File: config.mk
export PLATFORM = asap7
export DESIGN_NAME = output_writeback_controller
export DESIGN_NICKNAME = d
export VERILOG_FILES = /design/src/rtl/output_writeback_controller.sv
export SDC_FILE = /design/constraint.sdc
export NUM_CORES = 1
export LEC_CHECK = 0
export BUFFER_PORTS_ARGS = -buffer_cell BUFx2_ASAP7_75t_R
export CORE_MARGIN = 0.75
export CORE_UTILIZATION = 55
export CORNER = TC
export CTS_CLUSTER_DIAMETER = 8
export DETAILED_ROUTE_END_ITERATION = 8
export GPL_ROUTABILITY_DRIVEN = 0
export PLACE_DENSITY = 0.76
export SLEW_MARGIN = 20
export SYNTH_ARGS = -nofsm -noshare
export SYNTH_HDL_FRONTEND = slang
export SYNTH_SLANG_ARGS = --single-unit
File: constraint.sdc
# times in ps, capacitances in fF
create_clock -name i_clock -period 2520 [get_ports i_clock]
set_input_delay 126 -clock i_clock [delete_from_list [all_inputs] [get_ports i_clock]]
set_output_delay 126 -clock i_clock [all_outputs]
set_load 3 [all_outputs]
File: src/rtl/output_writeback_controller.sv
// Buffers the conv result stream in a small FIFO and writes it into the output
// feature BRAM in raster order, pulsing o_done at the end of each channel group.
module output_writeback_controller #(
    parameter int DATA_WIDTH                = 32,
    parameter int OUTPUT_BRAM_DEPTH         = 224*224,
    parameter int OUTPUT_BRAM_ADDRESS_WIDTH = $clog2(OUTPUT_BRAM_DEPTH),
    parameter int OUTPUT_ROW_WIDTH          = 6,
    parameter int OUTPUT_COL_WIDTH          = 6,
    parameter int OUTPUT_CHANNEL_WIDTH      = 8,
    parameter int FIFO_DEPTH                = 8,
    parameter int TOTAL_WIDTH               = OUTPUT_ROW_WIDTH + OUTPUT_COL_WIDTH + OUTPUT_CHANNEL_WIDTH + 1
) (
    input  logic                                 i_clock,
    input  logic                                 i_reset,
    input  logic                                 i_start,
    input  logic [OUTPUT_ROW_WIDTH-1:0]          i_output_row,
    input  logic [OUTPUT_COL_WIDTH-1:0]          i_output_col,
    input  logic [OUTPUT_CHANNEL_WIDTH-1:0]      i_channel_start,
    input  logic [OUTPUT_CHANNEL_WIDTH-1:0]      i_channel_end,
    input  logic                                 i_result_valid,
    input  logic [DATA_WIDTH-1:0]                i_result_data,
    output logic                                 o_result_ready,
    input  logic                                 i_bram_busy,
    output logic                                 o_bram_wenable,
    output logic [OUTPUT_BRAM_ADDRESS_WIDTH-1:0] o_bram_waddress,
    output logic [DATA_WIDTH-1:0]                o_bram_wdata,
    output logic                                 o_fifo_full,
    output logic                                 o_fifo_empty,
    output logic [$clog2(FIFO_DEPTH):0]          o_element_count,
    output logic                                 o_busy,
    output logic                                 o_done,
    output logic                                 o_range_error
);

    localparam int PW     = $clog2(FIFO_DEPTH);
    localparam int RC_W   = OUTPUT_ROW_WIDTH + OUTPUT_COL_WIDTH;
    localparam int BASE_W = RC_W + OUTPUT_CHANNEL_WIDTH;
    localparam int SUM_W  = ((BASE_W > TOTAL_WIDTH) ? BASE_W : TOTAL_WIDTH) + 1;
    localparam int AW     = OUTPUT_BRAM_ADDRESS_WIDTH;

    typedef enum logic [2:0] {IDLE, LOAD, RUN, DRAIN, DONE} state_t;
    state_t state, state_next;

    logic [OUTPUT_ROW_WIDTH-1:0]     row_q;
    logic [OUTPUT_COL_WIDTH-1:0]     col_q;
    logic [OUTPUT_CHANNEL_WIDTH-1:0] ch_start_q, ch_end_q;
    logic [TOTAL_WIDTH-1:0]          total_q, accepted, written;
    logic [AW-1:0]                   wr_addr;

    logic [DATA_WIDTH-1:0] mem [FIFO_DEPTH];
    logic [PW-1:0]         wr_ptr, rd_ptr;
    logic [PW:0]           count;

    // Job geometry, widened so no product or sum can overflow before the range check
    logic [RC_W-1:0]                 rc;
    logic [OUTPUT_CHANNEL_WIDTH:0]   ch_span;
    logic [TOTAL_WIDTH-1:0]          total_calc;
    logic [BASE_W-1:0]               base_calc;
    logic [SUM_W-1:0]                end_calc;
    logic                            zero_job, over_range;

    assign rc         = RC_W'(row_q) * RC_W'(col_q);
    assign ch_span    = {1'b0, ch_end_q} - {1'b0, ch_start_q} + (OUTPUT_CHANNEL_WIDTH+1)'(1);
    assign total_calc = TOTAL_WIDTH'(rc) * TOTAL_WIDTH'(ch_span);
    assign base_calc  = BASE_W'(ch_start_q) * BASE_W'(rc);
    assign end_calc   = SUM_W'(base_calc) + SUM_W'(total_calc);
    assign zero_job   = (row_q == '0) || (col_q == '0) || (ch_end_q < ch_start_q);
    assign over_range = end_calc > SUM_W'(OUTPUT_BRAM_DEPTH);

    logic push, pop, last_push;

    assign o_fifo_full     = (count == (PW+1)'(FIFO_DEPTH));
    assign o_fifo_empty    = (count == '0);
    assign o_element_count = count;
    assign push            = i_result_valid && o_result_ready;
    assign pop             = ((state == RUN) || (state == DRAIN)) && !o_fifo_empty && !i_bram_busy;
    assign last_push       = push && ((accepted + TOTAL_WIDTH'(1)) == total_q);

    always_comb begin
        state_next     = state;
        o_result_ready = 1'b0;
        o_busy         = (state != IDLE);
        o_done         = 1'b0;
        case (state)
            IDLE:    if (i_start) state_next = LOAD;
            LOAD:    state_next = (zero_job || over_range) ? DONE : RUN;
            RUN: begin
                o_result_ready = !o_fifo_full;
                if (last_push) state_next = DRAIN;
            end
            DRAIN:   if ((written == total_q) && o_fifo_empty) state_next = DONE;
            DONE: begin
                o_done     = 1'b1;
                state_next = IDLE;
            end
            default: state_next = IDLE;
        endcase
    end

    // FIFO storage needs no reset; occupancy is tracked by the pointers and count
    always_ff @(posedge i_clock) begin
        if (push) mem[wr_ptr] <= i_result_data;
    end

    always_ff @(posedge i_clock or posedge i_reset) begin
        if (i_reset) begin
            state           <= IDLE;
            row_q           <= '0;
            col_q           <= '0;
            ch_start_q      <= '0;
            ch_end_q        <= '0;
            total_q         <= '0;
            accepted        <= '0;
            written         <= '0;
            wr_addr         <= '0;
            wr_ptr          <= '0;
            rd_ptr          <= '0;
            count           <= '0;
            o_range_error   <= 1'b0;
            o_bram_wenable  <= 1'b0;
            o_bram_waddress <= '0;
            o_bram_wdata    <= '0;
        end else begin
            state          <= state_next;
            o_bram_wenable <= pop;
            if ((state == IDLE) && i_start) begin
                row_q         <= i_output_row;
                col_q         <= i_output_col;
                ch_start_q    <= i_channel_start;
                ch_end_q      <= i_channel_end;
                o_range_error <= 1'b0;
            end
            if (state == LOAD) begin
                total_q  <= total_calc;
                wr_addr  <= AW'(base_calc);
                accepted <= '0;
                written  <= '0;
                if (!zero_job && over_range) o_range_error <= 1'b1;
            end
            if (push) begin
                wr_ptr   <= wr_ptr + PW'(1);
                accepted <= accepted + TOTAL_WIDTH'(1);
            end
            if (pop) begin
                rd_ptr          <= rd_ptr + PW'(1);
                wr_addr         <= wr_addr + AW'(1);
                written         <= written + TOTAL_WIDTH'(1);
                o_bram_waddress <= wr_addr;
                o_bram_wdata    <= mem[rd_ptr];
            end
            case ({push, pop})
                2'b10:   count <= count + (PW+1)'(1);
                2'b01:   count <= count - (PW+1)'(1);
                default: ;
            endcase
        end
    end

endmodule

File: asap7_excerpts/config.mk
# Some lines of asap7/config.mk
# A value set with ?= is a default, which the design's own settings replace.
export DONT_USE_CELLS          = *x1p*_ASAP7* *xp*_ASAP7*
export DONT_USE_CELLS          += SDF* ICG*
export PLACE_DENSITY ?= 0.60
export MIN_ROUTING_LAYER       ?= M2
export MIN_CLK_ROUTING_LAYER   ?= M4
export MAX_ROUTING_LAYER       ?= M7
File: asap7_excerpts/tech.lef
# Some lines of asap7/lef/asap7_tech_1x_201209.lef
LAYER M2
  TYPE ROUTING ;
  DIRECTION HORIZONTAL ;
  WIDTH 0.018 ;
  PITCH 0.045 0.036 ;
END M2
LAYER M3
  TYPE ROUTING ;
  DIRECTION VERTICAL ;
  PITCH 0.036 ;
  WIDTH 0.018 ;
END M3
LAYER M4
  TYPE ROUTING ;
  DIRECTION HORIZONTAL ;
  PITCH 0.048 ;
  WIDTH 0.024 ;
END M4
LAYER M5
  TYPE ROUTING ;
  DIRECTION VERTICAL ;
  PITCH 0.048 ;
  WIDTH 0.024 ;
END M5
LAYER M6
  TYPE ROUTING ;
  DIRECTION HORIZONTAL ;
  PITCH 0.064 ;
  WIDTH 0.032 ;
END M6
LAYER M7
  TYPE ROUTING ;
  DIRECTION VERTICAL ;
  PITCH 0.064 ;
  WIDTH 0.032 ;
  TYPE ROUTING ;
  DIRECTION VERTICAL ;
END M7
# Some lines of asap7/lef/asap7sc7p5t_28_R_1x_220121a.lef
SITE asap7sc7p5t
  CLASS CORE ;
  SIZE 0.054 BY 0.270 ;
END asap7sc7p5t
File: asap7_excerpts/setRC.tcl
# Some lines of asap7/setRC.tcl
# kohm/um and fF/um, for estimates until the routed wires are extracted.
set_layer_rc -layer M2 -resistance 4.62311E-02 -capacitance 1.84542E-01
set_layer_rc -layer M3 -resistance 3.63251E-02 -capacitance 1.53955E-01
set_layer_rc -layer M4 -resistance 2.03083E-02 -capacitance 1.89434E-01
set_layer_rc -layer M5 -resistance 1.93005E-02 -capacitance 1.71593E-01
set_layer_rc -layer M6 -resistance 1.18619E-02 -capacitance 1.76146E-01
set_layer_rc -layer M7 -resistance 1.25311E-02 -capacitance 1.47030E-01
set_wire_rc -signal -resistance 3.23151E-02 -capacitance 1.73323E-01
set_wire_rc -clock -resistance 5.13971E-02 -capacitance 1.44549E-01
File: asap7_excerpts/cells.lib
/* Parts of the Liberty data used for synthesis and timing (excerpt, values as in the source).
   Cells: for some kinds of gate, the type with the most instances after synthesis of the first run.
   It also covers part of the worst setup path after synthesis of the first run. Some of that path's
   arcs have their delay table, in full. Where several tables fit an arc's edges, the slowest sets
   its delay; tables that set no delay on this path are left out. Further tables are examples, with
   their first few index points only. All files have the units and conditions of the first.
   Everything else is left out. */
/* asap7/lib/NLDM/asap7sc7p5t_AO_RVT_TT_nldm_211120.lib.gz */
library (asap7sc7p5t_AO_RVT_TT_nldm_211120) {
  delay_model : table_lookup;
  capacitive_load_unit (1,ff);
  leakage_power_unit : "1pW";
  time_unit : "1ps";
  voltage_unit : "1V";
  input_threshold_pct_fall : 50;
  input_threshold_pct_rise : 50;
  nom_temperature : 25;
  nom_voltage : 0.7;
  output_threshold_pct_fall : 50;
  output_threshold_pct_rise : 50;
  slew_lower_threshold_pct_fall : 10;
  slew_lower_threshold_pct_rise : 10;
  slew_upper_threshold_pct_fall : 90;
  slew_upper_threshold_pct_rise : 90;
  operating_conditions (PVT_0P7V_25C) {
    process : 1;
    temperature : 25;
    voltage : 0.7;
  }
  lu_table_template (delay_template_7x7_x1) {
    variable_1 : input_net_transition;
    variable_2 : total_output_net_capacitance;
  }
  cell (AO21x1_ASAP7_75t_R) {
    area : 0.08748;
    leakage_power () {
      value : 121.333;
    }
    pin (Y) {
      direction : output;
      function : "(A1 * A2) + (B)";
      timing () {
        related_pin : "B";
        timing_sense : positive_unate;
        timing_type : combinational;
        when : "(!A1 * A2)";
        cell_fall (delay_template_7x7_x1) {
          index_1 ("5, 10, 20, 40, 80, 160, 320");
          index_2 ("0.72, 1.44, 2.88, 5.76, 11.52, 23.04, 46.08");
          values ( \
            "20.81, 23.8612, 29.1279, 38.7999, 57.5879, 94.9455, 169.559", \
            "22.0584, 25.1099, 30.3734, 40.0511, 58.8442, 96.2096, 170.819", \
            "24.6174, 27.6486, 32.9208, 42.6057, 61.4042, 98.7667, 173.379", \
            "28.9417, 32.0751, 37.433, 47.1668, 65.987, 103.329, 177.942", \
            "35.149, 38.4277, 43.9538, 53.8348, 72.8262, 110.203, 184.794", \
            "44.1108, 47.6239, 53.3742, 63.4855, 82.4563, 120.003, 194.66", \
            "57.3373, 61.3034, 67.5283, 77.9373, 96.9572, 134.506, 209.271" \
          );
        }
      }
    }
    pin (A1) {
      direction : input;
      capacitance : 0.556025;
    }
    pin (A2) {
      direction : input;
      capacitance : 0.57002;
    }
    pin (B) {
      direction : input;
      capacitance : 0.570737;
    }
  }
}
/* asap7/lib/NLDM/asap7sc7p5t_INVBUF_RVT_TT_nldm_220122.lib.gz */
library (asap7sc7p5t_INVBUF_RVT_TT_nldm_211120) {
  cell (INVx1_ASAP7_75t_R) {
    area : 0.04374;
    leakage_power () {
      value : 51.1588;
    }
    pin (Y) {
      direction : output;
      function : "!A";
    }
    pin (A) {
      direction : input;
      capacitance : 0.619928;
    }
  }
}
/* asap7/lib/NLDM/asap7sc7p5t_SIMPLE_RVT_TT_nldm_211120.lib.gz */
library (asap7sc7p5t_SIMPLE_RVT_TT_nldm_211120) {
  lu_table_template (delay_template_7x7_x1) {
    variable_1 : input_net_transition;
    variable_2 : total_output_net_capacitance;
  }
  power_lut_template (power_template_7x7_x1) {
    variable_1 : input_transition_time;
    variable_2 : total_output_net_capacitance;
  }
  cell (NOR2x1_ASAP7_75t_R) {
    area : 0.08748;
    leakage_power () {
      value : 82.0628;
    }
    pin (Y) {
      direction : output;
      function : "(!A * !B)";
      internal_power () {
        related_pin : "B";
        rise_power (power_template_7x7_x1) {
          index_1 ("5, 10");
          index_2 ("0.72, 1.44");
          values ( \
            "0.228081, 0.232551", \
            "0.22085, 0.227728" \
          );
        }
      }
    }
    pin (A) {
      direction : input;
      capacitance : 1.00136;
    }
    pin (B) {
      direction : input;
      capacitance : 1.01718;
    }
  }
  cell (OR2x2_ASAP7_75t_R) {
    area : 0.08748;
    pin (Y) {
      direction : output;
      function : "(A) + (B)";
      timing () {
        related_pin : "A";
        timing_sense : positive_unate;
        timing_type : combinational;
        cell_fall (delay_template_7x7_x1) {
          index_1 ("5, 10, 20, 40, 80, 160, 320");
          index_2 ("1.44, 2.88, 5.76, 11.52, 23.04, 46.08, 92.16");
          values ( \
            "23.2918, 26.7255, 32.4017, 42.4112, 61.4513, 99.0137, 173.956", \
            "24.6665, 28.09, 33.7801, 43.8243, 62.8844, 100.444, 175.38", \
            "27.2694, 30.695, 36.3814, 46.4346, 65.4767, 103.042, 177.969", \
            "31.9169, 35.3714, 41.1203, 51.1075, 70.1353, 107.706, 182.579", \
            "38.7276, 42.3863, 48.3044, 58.5858, 77.6791, 115.239, 190.132", \
            "48.0485, 51.9842, 58.2556, 68.774, 88.0652, 125.72, 200.74", \
            "60.8858, 65.2665, 72.0401, 82.9915, 102.564, 140.017, 214.952" \
          );
        }
      }
    }
    pin (A) {
      direction : input;
      capacitance : 0.506717;
    }
    pin (B) {
      direction : input;
      capacitance : 0.520764;
    }
  }
}
# Word level (Yosys, flattened, before mapping)

Memory sizes are Yosys's and may differ from the RTL's. A register that Yosys moved wholly into a read port is not among the register bits.
Index checks and enable logic that the tools add are counted.
W data, S select, Z words.

Bits in writable memories: 256
Word-level logic and storage cells: 85
Output and inout port bits: 59
Input bits: 65
Memories: 1
Bits in registers: 138

Multiplexer cells: 18
Reductions and logical operators: 24
$lt $le $gt $ge: 2
$add $sub $neg: 10
Equality and inequality tests: 12
Multipliers: 3

Memory list:

| memory | words | bits a word | read ports | clocked after memory_dff | write ports | RTL line | RTL |
|---|---|---|---|---|---|---|---|
| mem    | 8     | 32          | 1          | 1                        | 1           | 50       | `logic [DATA_WIDTH-1:0] mem [FIFO_DEPTH];` |

Operator list:

| kind                    | number |
|---|---|
| $mux W21                | 3 |
| $add A21 B1 Y21 const B | 2 |
| $eq A21 B21 Y1          | 2 |
| $mux W16                | 2 |
| $add A20 B21 Y22        | 1 |
| $gt A22 B16 Y1 const B  | 1 |
| $mul A12 B9 Y21         | 1 |
| $mul A8 B12 Y20         | 1 |
| $add A16 B1 Y16 const B | 1 |
| $logic_not A6 Y1        | 2 |
| $mul A6 B6 Y12          | 1 |
| $mux W3                 | 4 |
| $pmux W3 S4             | 1 |
| $add A9 B1 Y9 const B   | 1 |
| $sub A8 B8 Y9           | 1 |
| $lt A8 B8 Y1            | 1 |
| $pmux W4 S2             | 1 |
| $logic_and A1 B1 Y1     | 7 |
| $mux W1                 | 7 |
| $add A3 B1 Y3 const B   | 2 |
| $eq A3 B2 Y1 const B    | 2 |
| $reduce_bool A2 Y1      | 3 |
| $add A4 B1 Y4 const B   | 1 |
| $eq A4 B4 Y1 const B    | 1 |
| 13 further kinds        | 20 |

# Longest topological paths before layout

Gate-level depths: netlist of the first run.

Depth in word-level cells: 8
Depth in mapped cells: 39
Gate-level depth less buffers: 36

# Least setup slack after synthesis of the first run

No wires, ideal clock.

Kind: register -> register
Start point: register col_q[0]
End point: register state[1]
Path buffers: 4
Stages on the path, launching flop included: 39
Slack: 1156.5 ps
Library setup time: 27.1 ps
Period minus slack after synthesis: 1363.5 ps
Data arrival time: 1336.3 ps
Data required time: 2492.9 ps
Cell sequence: DFFASRHQNx1 -> BUFx2 -> BUFx2 -> NOR2x1 -> FAx1 -> INVx1 -> FAx1 -> INVx1 -> FAx1 -> INVx1 -> FAx1 -> MAJx2 -> MAJx2 -> AOI211x1 -> AOI221x1 -> XNOR2x2 -> BUFx2 -> BUFx2 -> (+3 left out) -> FAx1 -> INVx1 -> FAx1 -> INVx1 -> FAx1 -> AND2x2 -> OR2x2 -> AO221x1 -> MAJx2 -> MAJx2 -> XNOR2x2 -> XNOR2x2 -> AO21x1 -> AO32x1 -> OA211x2 -> OR4x1 -> AO211x2 -> OAI22x1

Cells in the longest elaborated chain, start to end: 7
Elaborated cells between the ends (all ways): 11
Classes of those cells: add/sub: 1; mul: 3; order compare: 1; mux: 2; reduce/logical: 4

RTL lines:

| element                                                   | RTL line | RTL |
|---|---|---|
| start: declaration                                        | 45       | `logic [OUTPUT_COL_WIDTH-1:0] col_q;` |
| start signal: assignment                                  | 128      | `col_q <= i_output_col;` |
| $mul A6 B6 Y12                                            | 62       | `assign rc = RC_W'(row_q) * RC_W'(col_q);` |
| $mul A8 B12 Y20 / $mul A12 B9 Y21 (equally long branches) | 65, 64   |  |
| $add A20 B21 Y22                                          | 66       | `assign end_calc = SUM_W'(base_calc) + SUM_W'(total_calc);` |
| $gt A22 B16 Y1                                            | 68       | `assign over_range = end_calc > SUM_W'(OUTPUT_BRAM_DEPTH);` |
| $logic_or A1 B1 Y1 (*)                                    | 86       | `LOAD: state_next = (zero_job \|\| over_range) ? DONE : RUN;` |
| $mux W3 (*)                                               | 86       |  |
| $pmux W3 S4 (*)                                           | 84       | `case (state)` |
| end signal: assignment                                    | 124      | `state <= state_next;` |
| end: declaration                                          | 42       | `state_t state, state_next;` |

Mark *: on every way between the ends. The rest lies on a longest branch, timed or not.
A chain may end at the register's enable or synchronous reset.

# Worst setup path after layout of the first run

Ends and elaborated chain as after synthesis.

# Cells and area after synthesis of the first run, for the excerpt's cell types

Cells by type:

| library cell     | number | area (sq um) |
|---|---|---|
| INVx1            | 490    | 21.433 |
| NOR2x1           | 486    | 42.515 |
| AO21x1           | 428    | 37.441 |
| OR2x2            | 65     | 5.686 |
| other types (42) | 1907   | 315.074 |
| total            | 3376   | 422.149 |

# Cell delays on the worst setup path before layout of the first run

No wires, ideal clock.

Kind: register -> register
Clock arrival at the launching flip-flop: 0.0 ps

Arc by arc:

| library cell   | timing arc | edge in and out | slew at the input (ps) | fanout | output load (fF) | arc delay (ps) |
|---|---|---|---|---|---|---|
| DFFASRHQNx1    | CLK -> QN  | rise -> rise    | 0.0                    | 1      | 0.53             | 48.2 |
| BUFx2          | A -> Y     | rise -> rise    | 17.2                   | 10     | 7.61             | 34.4 |
| BUFx2          | A -> Y     | rise -> rise    | 36.9                   | 10     | 6.81             | 38.4 |
| NOR2x1         | A -> Y     | rise -> fall    | 33.8                   | 1      | 2.00             | 22.5 |
| FAx1           | B -> CON   | fall -> rise    | 24.0                   | 1      | 0.62             | 25.6 |
| FAx1           | CON -> SN  | rise -> fall    | 36.1                   | 1      | 0.62             | 16.8 |
| INVx1          | A -> Y     | fall -> rise    | 26.4                   | 1      | 2.00             | 19.5 |
| FAx1           | B -> CON   | rise -> fall    | 23.9                   | 1      | 0.62             | 20.9 |
| FAx1           | CON -> SN  | fall -> rise    | 23.7                   | 1      | 0.62             | 16.8 |
| INVx1          | A -> Y     | rise -> fall    | 33.8                   | 1      | 1.49             | 16.7 |
| FAx1           | CI -> CON  | fall -> rise    | 18.2                   | 5      | 4.41             | 52.0 |
| FAx1           | CON -> SN  | rise -> fall    | 94.4                   | 2      | 1.58             | 33.3 |
| (+18 left out) | n/a        | n/a             | n/a                    | n/a    | n/a              | n/a |
| OR2x2          | A -> Y     | fall -> fall    | 12.2                   | 2      | 1.08             | 24.4 |
| AO221x1        | B1 -> Y    | fall -> fall    | 10.0                   | 3      | 2.85             | 37.5 |
| MAJx2          | C -> Y     | fall -> fall    | 26.7                   | 1      | 0.96             | 32.2 |
| MAJx2          | C -> Y     | fall -> fall    | 12.4                   | 2      | 2.04             | 30.9 |
| XNOR2x2        | B -> Y     | fall -> rise    | 15.2                   | 6      | 4.26             | 37.5 |
| XNOR2x2        | A -> Y     | rise -> fall    | 24.4                   | 4      | 3.92             | 45.3 |
| AO21x1         | B -> Y     | fall -> fall    | 20.2                   | 1      | 0.41             | 23.4 |
| AO32x1         | A2 -> Y    | fall -> fall    | 8.1                    | 1      | 0.39             | 27.2 |
| OA211x2        | B -> Y     | fall -> fall    | 9.8                    | 1      | 0.55             | 34.3 |
| OR4x1          | B -> Y     | fall -> fall    | 12.5                   | 1      | 0.86             | 36.7 |
| AO211x2        | C -> Y     | fall -> fall    | 15.0                   | 3      | 2.04             | 26.8 |
| OAI22x1        | B1 -> Y    | fall -> rise    | 12.7                   | 1      | 0.56             | 13.6 |

Data arrival time: 1336.3 ps
Data required time: 2492.9 ps
Slack: 1156.5 ps

==> results of run 1 <==
==> state kept, by name (all words and copies together) (netlist names), 4 cells and up <==
signal	count
row_q	6
ch_start_q	8
accepted	21
o_bram_wdata	32
o_bram_waddress	16
col_q	6
wr_addr	16
ch_end_q	8
mem	256
total_q	21
o_element_count	4
written	21
==> routing by layer <==
layer | vias to the layer above | part of all wire | global-route usage
M5 | 0 | 0.017 | 0.0130
M4 | 108 | 0.11 | 0.0236
M2 | 15700 | 0.40 | 0.295
M1 | 10600 | - | -
M6 | 0 | 0 | 0
M3 | 1558 | 0.47 | 0.215
M7 | - | 0 | 0
==> worst reg2reg max path: cells and delay by family (launching register included) <==
kind	cells	stage delay, ps
adder cells (fa/ha/maj)	12	612
AO/OA/AOI/OAI	9	282
XOR/XNOR	3	168
AND/OR/NAND/NOR	4	155
flip-flops	1	126
buffers and inverters	6	124
==> synth_stat cells, types with 62 or more instances <==
cell type | count | area share
AND2x2 | 104 | 0.022
AND3x1 | 62 | 0.013
AO21x1 | 428 | 0.089
BUFx2 | 205 | 0.035
DFFASRHQNx1 | 170 | 0.15
DFFHQNx1 | 256 | 0.18
FAx1 | 159 | 0.077
INVx1 | 490 | 0.051
NAND2x1 | 141 | 0.029
NOR2x1 | 486 | 0.10
OA211x2 | 148 | 0.041
OA21x2 | 97 | 0.023
OAI21x1 | 69 | 0.019
OR2x2 | 65 | 0.013
OR3x1 | 108 | 0.022
XNOR2x2 | 166 | 0.063
==> path summary, 6_finish.rpt <==
path / startpoint / cells past startpoint / to / slack, ps
worst min-delay path: i_reset / 2 / o_bram_wdata[27] / 34
max in group asynchronous: i_reset / 4 / o_bram_wdata[14] / 2260
worst min register to register: o_bram_wdata[15] / 1 / o_bram_wdata[15] / 55
worst max register to register: col_q[0] / 34 / state[1] / 1026
worst max-delay path: col_q[0] / 34 / state[1] / 1026
min in group i_clock: i_channel_start[1] / 2 / ch_start_q[1] / 42
==> cells by family (layout without fill, tap and decap cells) <==
family | after synthesis | after routing
xor+xnor | 208 | 208
other cells | 1 | 170
compound gates | 813 | 813
buf+inv | 697 | 698
flops | 426 | 426
simple gates | 1023 | 1023
fa+ha+maj | 208 | 208
==> layout make-up <==
class                           instances  area share
Tap cell                              256      0.0166
Tie cell                              170      0.0165
Clock buffer                           35      0.0209
Sequential cell                       426       0.310
Multi-Input combinational cell       2252       0.548
Timing Repair Buffer                  154      0.0286
Clock inverter                         19      0.0115
Inverter                              490      0.0479
==> metrics by stage <==
step / area, sq um / hold WS (ps) / setup WS [ps]
6_report: 449 / 34.3 / 1026
3_3_place_gp: 433 / 56.5 / 1066
2_1_floorplan: 430 / 54.8 / 1157
3_5_place_dp: 434 / 56.8 / 1045
4_1_cts: 449 / 37.1 / 1034
5_1_grt: 449 / 34.0 / 965
==> impl_metrics.json, run 1 <==
{
  "end_kind": "register",
  "min_period_over_period": 0.593,
  "area_growth_pct": 6.43,
  "regArea_sq_um": 139,
  "fillCellCount": 4014,
  "ys_seq_area_frac": 0.329,
  "ctsHoldBuffers": 0,
  "hold_path.class": "input pin to async pin",
  "drt_pre_antenna_iters": 4,
  "wl_m4_um": 882,
  "wl_um": 7950,
  "synth_seq_cells": 426,
  "synth-xor-area-share": 0.0791,
  "final_cell_count_no_fill": 3802,
  "overflow": 0,
  "start_util": 0.554,
  "clk_path_buf_depth": 3,
  "dieArea_sq_um": 853,
  "ys.flop_type": "DFFHQNx1",
  "ant_nets": 0,
  "async_reset_ff_frac": 0.399,
  "routed-via-count": 28000,
  "setup_viol": 0,
  "path_clk_slew_ps": 18,
  "slowest_stage": "FAx1",
  "dp_hpwl_um": 5480,
  "diodes": 0,
  "slew_viol_final": 0,
  "cp.required_ps": 2598,
  "fmax_ghz": 0.669,
  "m3_length_um": 3720,
  "final_layout_size_suffix_gt1_frac": 0.254,
  "critPathTopFamily": "adder cells",
  "status": "completed",
  "fin_crit_ps": 1494,
  "syn_avg_cell_area_sq_um": 0.125,
  "nets": 3747,
  "syn_area_sq_um": 422,
  "synth_comb_area_leader": "simple AND/OR/NAND/NOR gates",
  "die_h_um": 29.2,
  "timing_worst_slew_pin_value_ps": 283,
  "final_common_cell": "INVx1",
  "yosys.area_share.adder": 0.0921,
  "viasPerCell": 7.35,
  "multiInputGateArea_sq_um": 246,
  "m2_length_um": 3220,
  "drt_iter0_drc": 671,
  "cts_resized": 0,
  "grt_pass1_vias": 25000,
  "maxCapViolations": 0,
  "cts_root_buf": "BUFx8",
  "path_buf_inv": 6,
  "final_cell_mix": "INVx1 (487), NOR2x1 (486), AO21x1 (428), DFFHQNx1 (256)",
  "port-buffer-count": 123,
  "setup_tns_ps": 0,
  "path_max_fanout": 23,
  "post_synth_num_cell_types": 46,
  "fin_util": 0.590,
  "rsz0062_at_grt": "false",
  "grt_max_degree": 196,
  "coreArea_sq_um": 761,
  "cts_made_buffers": 29,
  "cts_sinks": 426,
  "grt_first_pass_wirelength_um": 12700,
  "place_inst": 3745,
  "cts_tree": "done",
  "ios": 124,
  "synth-compound-area-share": 0.197,
  "post_drt_wl_per_cell_um": 2.09,
  "timing.final.hold_violations": 0,
  "synth-simple-area-share": 0.216,
  "critPathMaxStageDelay_ps": 135,
  "die_w_um": 29.2,
  "synthCells": 3376,
  "cp.arrival_ps": 1572,
  "skew_ps": 14.5,
  "crit_type": "register to register",
  "cpMostUsedCell": "FAx1",
  "htree_num_levels": 1,
  "start_kind": "register",
  "clock_latency_ps": 108,
  "relSlewSlack": 0.117,
  "rows": 102,
  "drc": 0,
  "grt_usage": 0.112,
  "yosys_warnings": 1,
  "postCtsSetupBuffers": 0
}
Power of run 1 is not shown: default switching activity piles up to over one toggle a cycle in this logic, so the estimate is an artifact.
==> inputs of run 2 (changes only) <==
- PLACE_DENSITY: 0.76 -> 0.79
- clock period: 2520 -> 1315 ps (I/O delays scaled with it)
==> run 2 against run 1 <==
  * Sequential cell count stayed put
  * Sequential share of layout area shrank 0.83 points
  * Global-route usage grew 0.23 points
  * Wire length grew 2.7%
  * Register-to-register slack lost 1000 ps
  * Design area rose by 2.8%
  * Clock skew rose by 0.38 ps
  * Largest cell class unchanged
  * Worst setup slack worse by 1000 ps
  * Highest routed layer unchanged
==> impl_metrics.json, run 2 (synthesis results as in run 1) <==
{
  "status": "completed",
  "post_drt_wl_per_cell_um": 2.06,
  "min_period_over_period": 0.988,
  "die_h_um": 29.2,
  "holdWs_ps": 4.96,
  "cpMostUsedCell": "FAx1",
  "path_buf_inv": 6,
  "grt_max_degree": 196,
  "timing_worst_slew_pin_value_ps": 255,
  "hold_path.class": "input pin to register",
  "min_to": "ch_start_q[1]",
  "routed-via-count": 28900,
  "rows": 102,
  "dieArea_sq_um": 853,
  "dp_hpwl_um": 5670,
  "skew_ps": 14.9,
  "grt_pass1_vias": 25800,
  "setup_viol": 0,
  "reg_top3": "mem: 256 flops, o_bram_wdata: 32 flops",
  "cts_root_buf": "BUFx8",
  "path_clk_slew_ps": 18,
  "place_inst": 3780,
  "setup_slack_ps": 15.3,
  "cp.depth": 34,
  "critPathTopFamily": "adder cells",
  "clock_latency_ps": 105,
  "grt_usage": 0.114,
  "min_from": "i_channel_start[1]",
  "die_w_um": 29.2,
  "start_util": 0.554,
  "critPathMaxStageDelay_ps": 78,
  "cts_made_buffers": 27,
  "reg2reg_from": "col_q[1]",
  "rsz0062_at_grt": "true",
  "nets": 3910,
  "cts_sinks": 426,
  "final_cell_count_no_fill": 3963,
  "ant_nets": 0,
  "end_kind": "register",
  "slew_viol_final": 0,
  "min_delay_path_depth": 3,
  "port-buffer-count": 123,
  "largest_register_ff_count": 256,
  "slowest_stage": "FAx1",
  "setup_tns_ps": 0,
  "coreArea_sq_um": 761,
  "ios": 124,
  "post-place-ws_ps": -24.8,
  "clk_path_buf_depth": 3,
  "drt_pre_antenna_iters": 6,
  "fmax_ghz": 0.769,
  "overflow": 0,
  "grt_first_pass_wirelength_um": 13000,
  "fin_crit_ps": 1300,
  "final_layout_size_suffix_gt1_frac": 0.287,
  "reg2reg_depth": 34,
  "crit_type": "register to register",
  "drc": 0,
  "final_common_cell": "INVx1",
  "wl_um": 8170,
  "largest_register": "mem",
  "viasPerCell": 7.30,
  "ff2ff_setup_slack_ps": 15,
  "cp.arrival_ps": 1390,
  "timing.final.hold_violations": 0,
  "diodes": 0,
  "final_cell_mix": "INVx1 (487), NOR2x1 (484), AO21x1 (428), DFFHQNx1 (256), BUFx2 (212)",
  "cts_tree": "done",
  "r2r-end": "o_range_error",
  "relSlewSlack": 0.204,
  "cp.required_ps": 1405,
  "start_kind": "register",
  "drt_iter0_drc": 717,
  "htree_num_levels": 1,
  "path_max_fanout": 5,
  "maxCapViolations": 0,
  "area_growth_pct": 9.36
}
==> run 2: stage by stage <==
step                cell area [sq um]   util
floorplan                         430      -
global placement                  436  0.573
detailed placement                437  0.574
CTS                               458  0.602
global route                      462  0.606
finish                            462  0.606
==> run 2: metal layers <==
| metal | wire length, um | global-route usage | up-vias |
|---|---|---|---|
| M1 | - | - | 11000 |
| M2 | 3160 | 0.300 | 16200 |
| M3 | 3940 | 0.225 | 1723 |
| M4 | 978 | 0.0205 | 96 |
| M5 | 95 | 0.00996 | 0 |
| M6 | 0 | 0 | 0 |
| M7 | 0 | 0 | - |
==> run 2: final cells by class <==
type | count | area (sq um)
clock buffers | 30 | 8.57
clock inverters | 20 | 5.03
fillers | 3840 | 300
inverters | 490 | 21.5
multi-input cells | 2252 | 247
flip-flops and latches | 426 | 139
well taps | 256 | 7.46
tie cells | 170 | 7.44
repair buffers | 319 | 26.0
==> run 2: worst max path at each step <==
stage                        start       endpoint  slack, ps
after floorplan           row_q[4]       state[1]          3
after global placement    row_q[4]       state[1]         -4
after detailed placement  row_q[4]       state[1]        -25
after CTS                 row_q[4]       state[1]          1
after global routing      col_q[1]       state[1]        -42
final                     col_q[1]  o_range_error         15
==> run 2: timing repair <==
action	in CTS	in global routing
setup endpoints to repair	3	3
setup buffers	19	23
endpoints found under the hold margin	327	3
resized for setup	0	10
pin swaps	18	24
hold buffers	85	2
==> run 2: tightest hold or removal path: cells and delay by family <==
kind,cells,cell delay [ps]
AOI/OAI and AO/OA,1,22
buffers and inverters,2,33
Power of run 2 is left out for the same reason.
==> inputs of run 3 (changes only) <==
- PLACE_DENSITY: 0.79 -> 0.76
- clock period: 1315 -> 1550 ps (I/O delays scaled with it)
==> run 3 against run 2 <==
  * Clock-buffer cell count up 4
  * Design area is 1.7% lower
  * Critical path depth did not move
  * Register-to-register slack improved by 84 ps
  * Fmax fell by 10%
==> impl_metrics.json, run 3 (synthesis results as in run 1) <==
{
  "cp.depth": 34,
  "dp_hpwl_um": 5480,
  "clock_latency_ps": 107,
  "cts_made_buffers": 28,
  "drt_pre_antenna_iters": 4,
  "start_kind": "register",
  "largest_register": "mem",
  "final_cell_mix": "INVx1 (487), NOR2x1 (486), AO21x1 (428), DFFHQNx1 (256)",
  "port-buffer-count": 123,
  "cpMostUsedCell": "FAx1",
  "crit_type": "register to register",
  "critPathTopFamily": "adder cells",
  "cts_sinks": 426,
  "post_drt_wl_per_cell_um": 2.08,
  "end_kind": "register",
  "drc": 0,
  "timing.final.hold_violations": 0,
  "cp-startpoint": "row_q[4]",
  "rsz0062_at_grt": "false",
  "min_delay_path_depth": 2,
  "largest_register_ff_count": 256,
  "cp.required_ps": 1628,
  "reg2reg_from": "row_q[4]",
  "fmax_ghz": 0.689,
  "setup_viol": 0,
  "diodes": 0,
  "skew_ps": 16.5,
  "overflow": 0,
  "nets": 3799,
  "path_max_fanout": 23,
  "timing_worst_slew_pin_value_ps": 250,
  "critPathMaxStageDelay_ps": 132,
  "ios": 124,
  "fin_crit_ps": 1451,
  "reg2reg_depth": 34,
  "grt_max_degree": 196,
  "die_w_um": 29.2,
  "slew_viol_final": 0,
  "final_layout_size_suffix_gt1_frac": 0.265,
  "grt_usage": 0.113,
  "htree_num_levels": 1,
  "min_period_over_period": 0.936,
  "wl_um": 8010,
  "drt_iter0_drc": 715,
  "maxCapViolations": 0,
  "rows": 102,
  "status": "completed",
  "cts_root_buf": "BUFx8",
  "coreArea_sq_um": 761,
  "clk_path_buf_depth": 3,
  "path_clk_slew_ps": 22,
  "grt_first_pass_wirelength_um": 12900,
  "dieArea_sq_um": 853,
  "ant_nets": 0,
  "viasPerCell": 7.30,
  "slowest_stage": "FAx1",
  "cts_tree": "done",
  "grt_pass1_vias": 25200,
  "reg_top3": "mem: 256 flops, o_bram_wdata: 32 flops",
  "die_h_um": 29.2,
  "min_from": "i_result_data[4]",
  "start_util": 0.554,
  "relSlewSlack": 0.217,
  "setup_tns_ps": 0,
  "path_buf_inv": 6,
  "routed-via-count": 28100,
  "final_common_cell": "INVx1",
  "hold_path.class": "input pin to register",
  "area_growth_pct": 7.49,
  "cp.arrival_ps": 1528
}
run 3: changes by cell type in the layout (fill, tap and decap cells not counted), sizes merged:
cell     previous run  this run
BUF               349       241
CKINVDC            11         9
run 3: layout make-up:
class	count	area [sq um]
inverters	490	21.5
tie cells	170	7.44
clock buffers	34	10.0
multi-input cells	2252	246
repair buffers	207	17.4
well taps	256	7.46
fillers	4006	308
flip-flops and latches	426	139
clock inverters	18	4.45
run 3: per-layer routing:
layer  wire (um)  GRT usage
M3          3740      0.218
M5           141     0.0132
M6             0          0
M2          3210      0.297
M7             0          0
M4           912     0.0257
run 3: worst paths after layout:
path	to	slack, ps
worst min-delay path	mem[0][4]	4
worst max register to register	state[1]	99
min in group asynchronous	o_bram_wdata[26]	6
worst min register to register	o_bram_wdata[13]	56
max in group asynchronous	accepted[16]	1221
worst max-delay path	state[1]	99
run 3: through the flow:
step | std cells | worst slack (ps) | area [sq um] | hold slack (ps) | util
final | 3853 | 99.4 | 454 | 3.96 | 0.596
after global routing | 3853 | 41.6 | 454 | 0.0193 | 0.596
after CTS | 3844 | 101 | 452 | 0.424 | 0.593
after detailed placement | 3749 | 112 | 434 | 56.9 | 0.570
after global placement | 3747 | 131 | 434 | 56.4 | 0.569
after floorplan | 3545 | 187 | 430 | 54.8 | -
run 3: timing repair:
action | 4_1_cts | 5_1_grt
hold endpoints to repair | 100 | 10
gates resized for setup | 0 | 0
hold buffers | 43 | 3
setup buffers | 0 | 0
Power of run 3 is left out for the same reason.
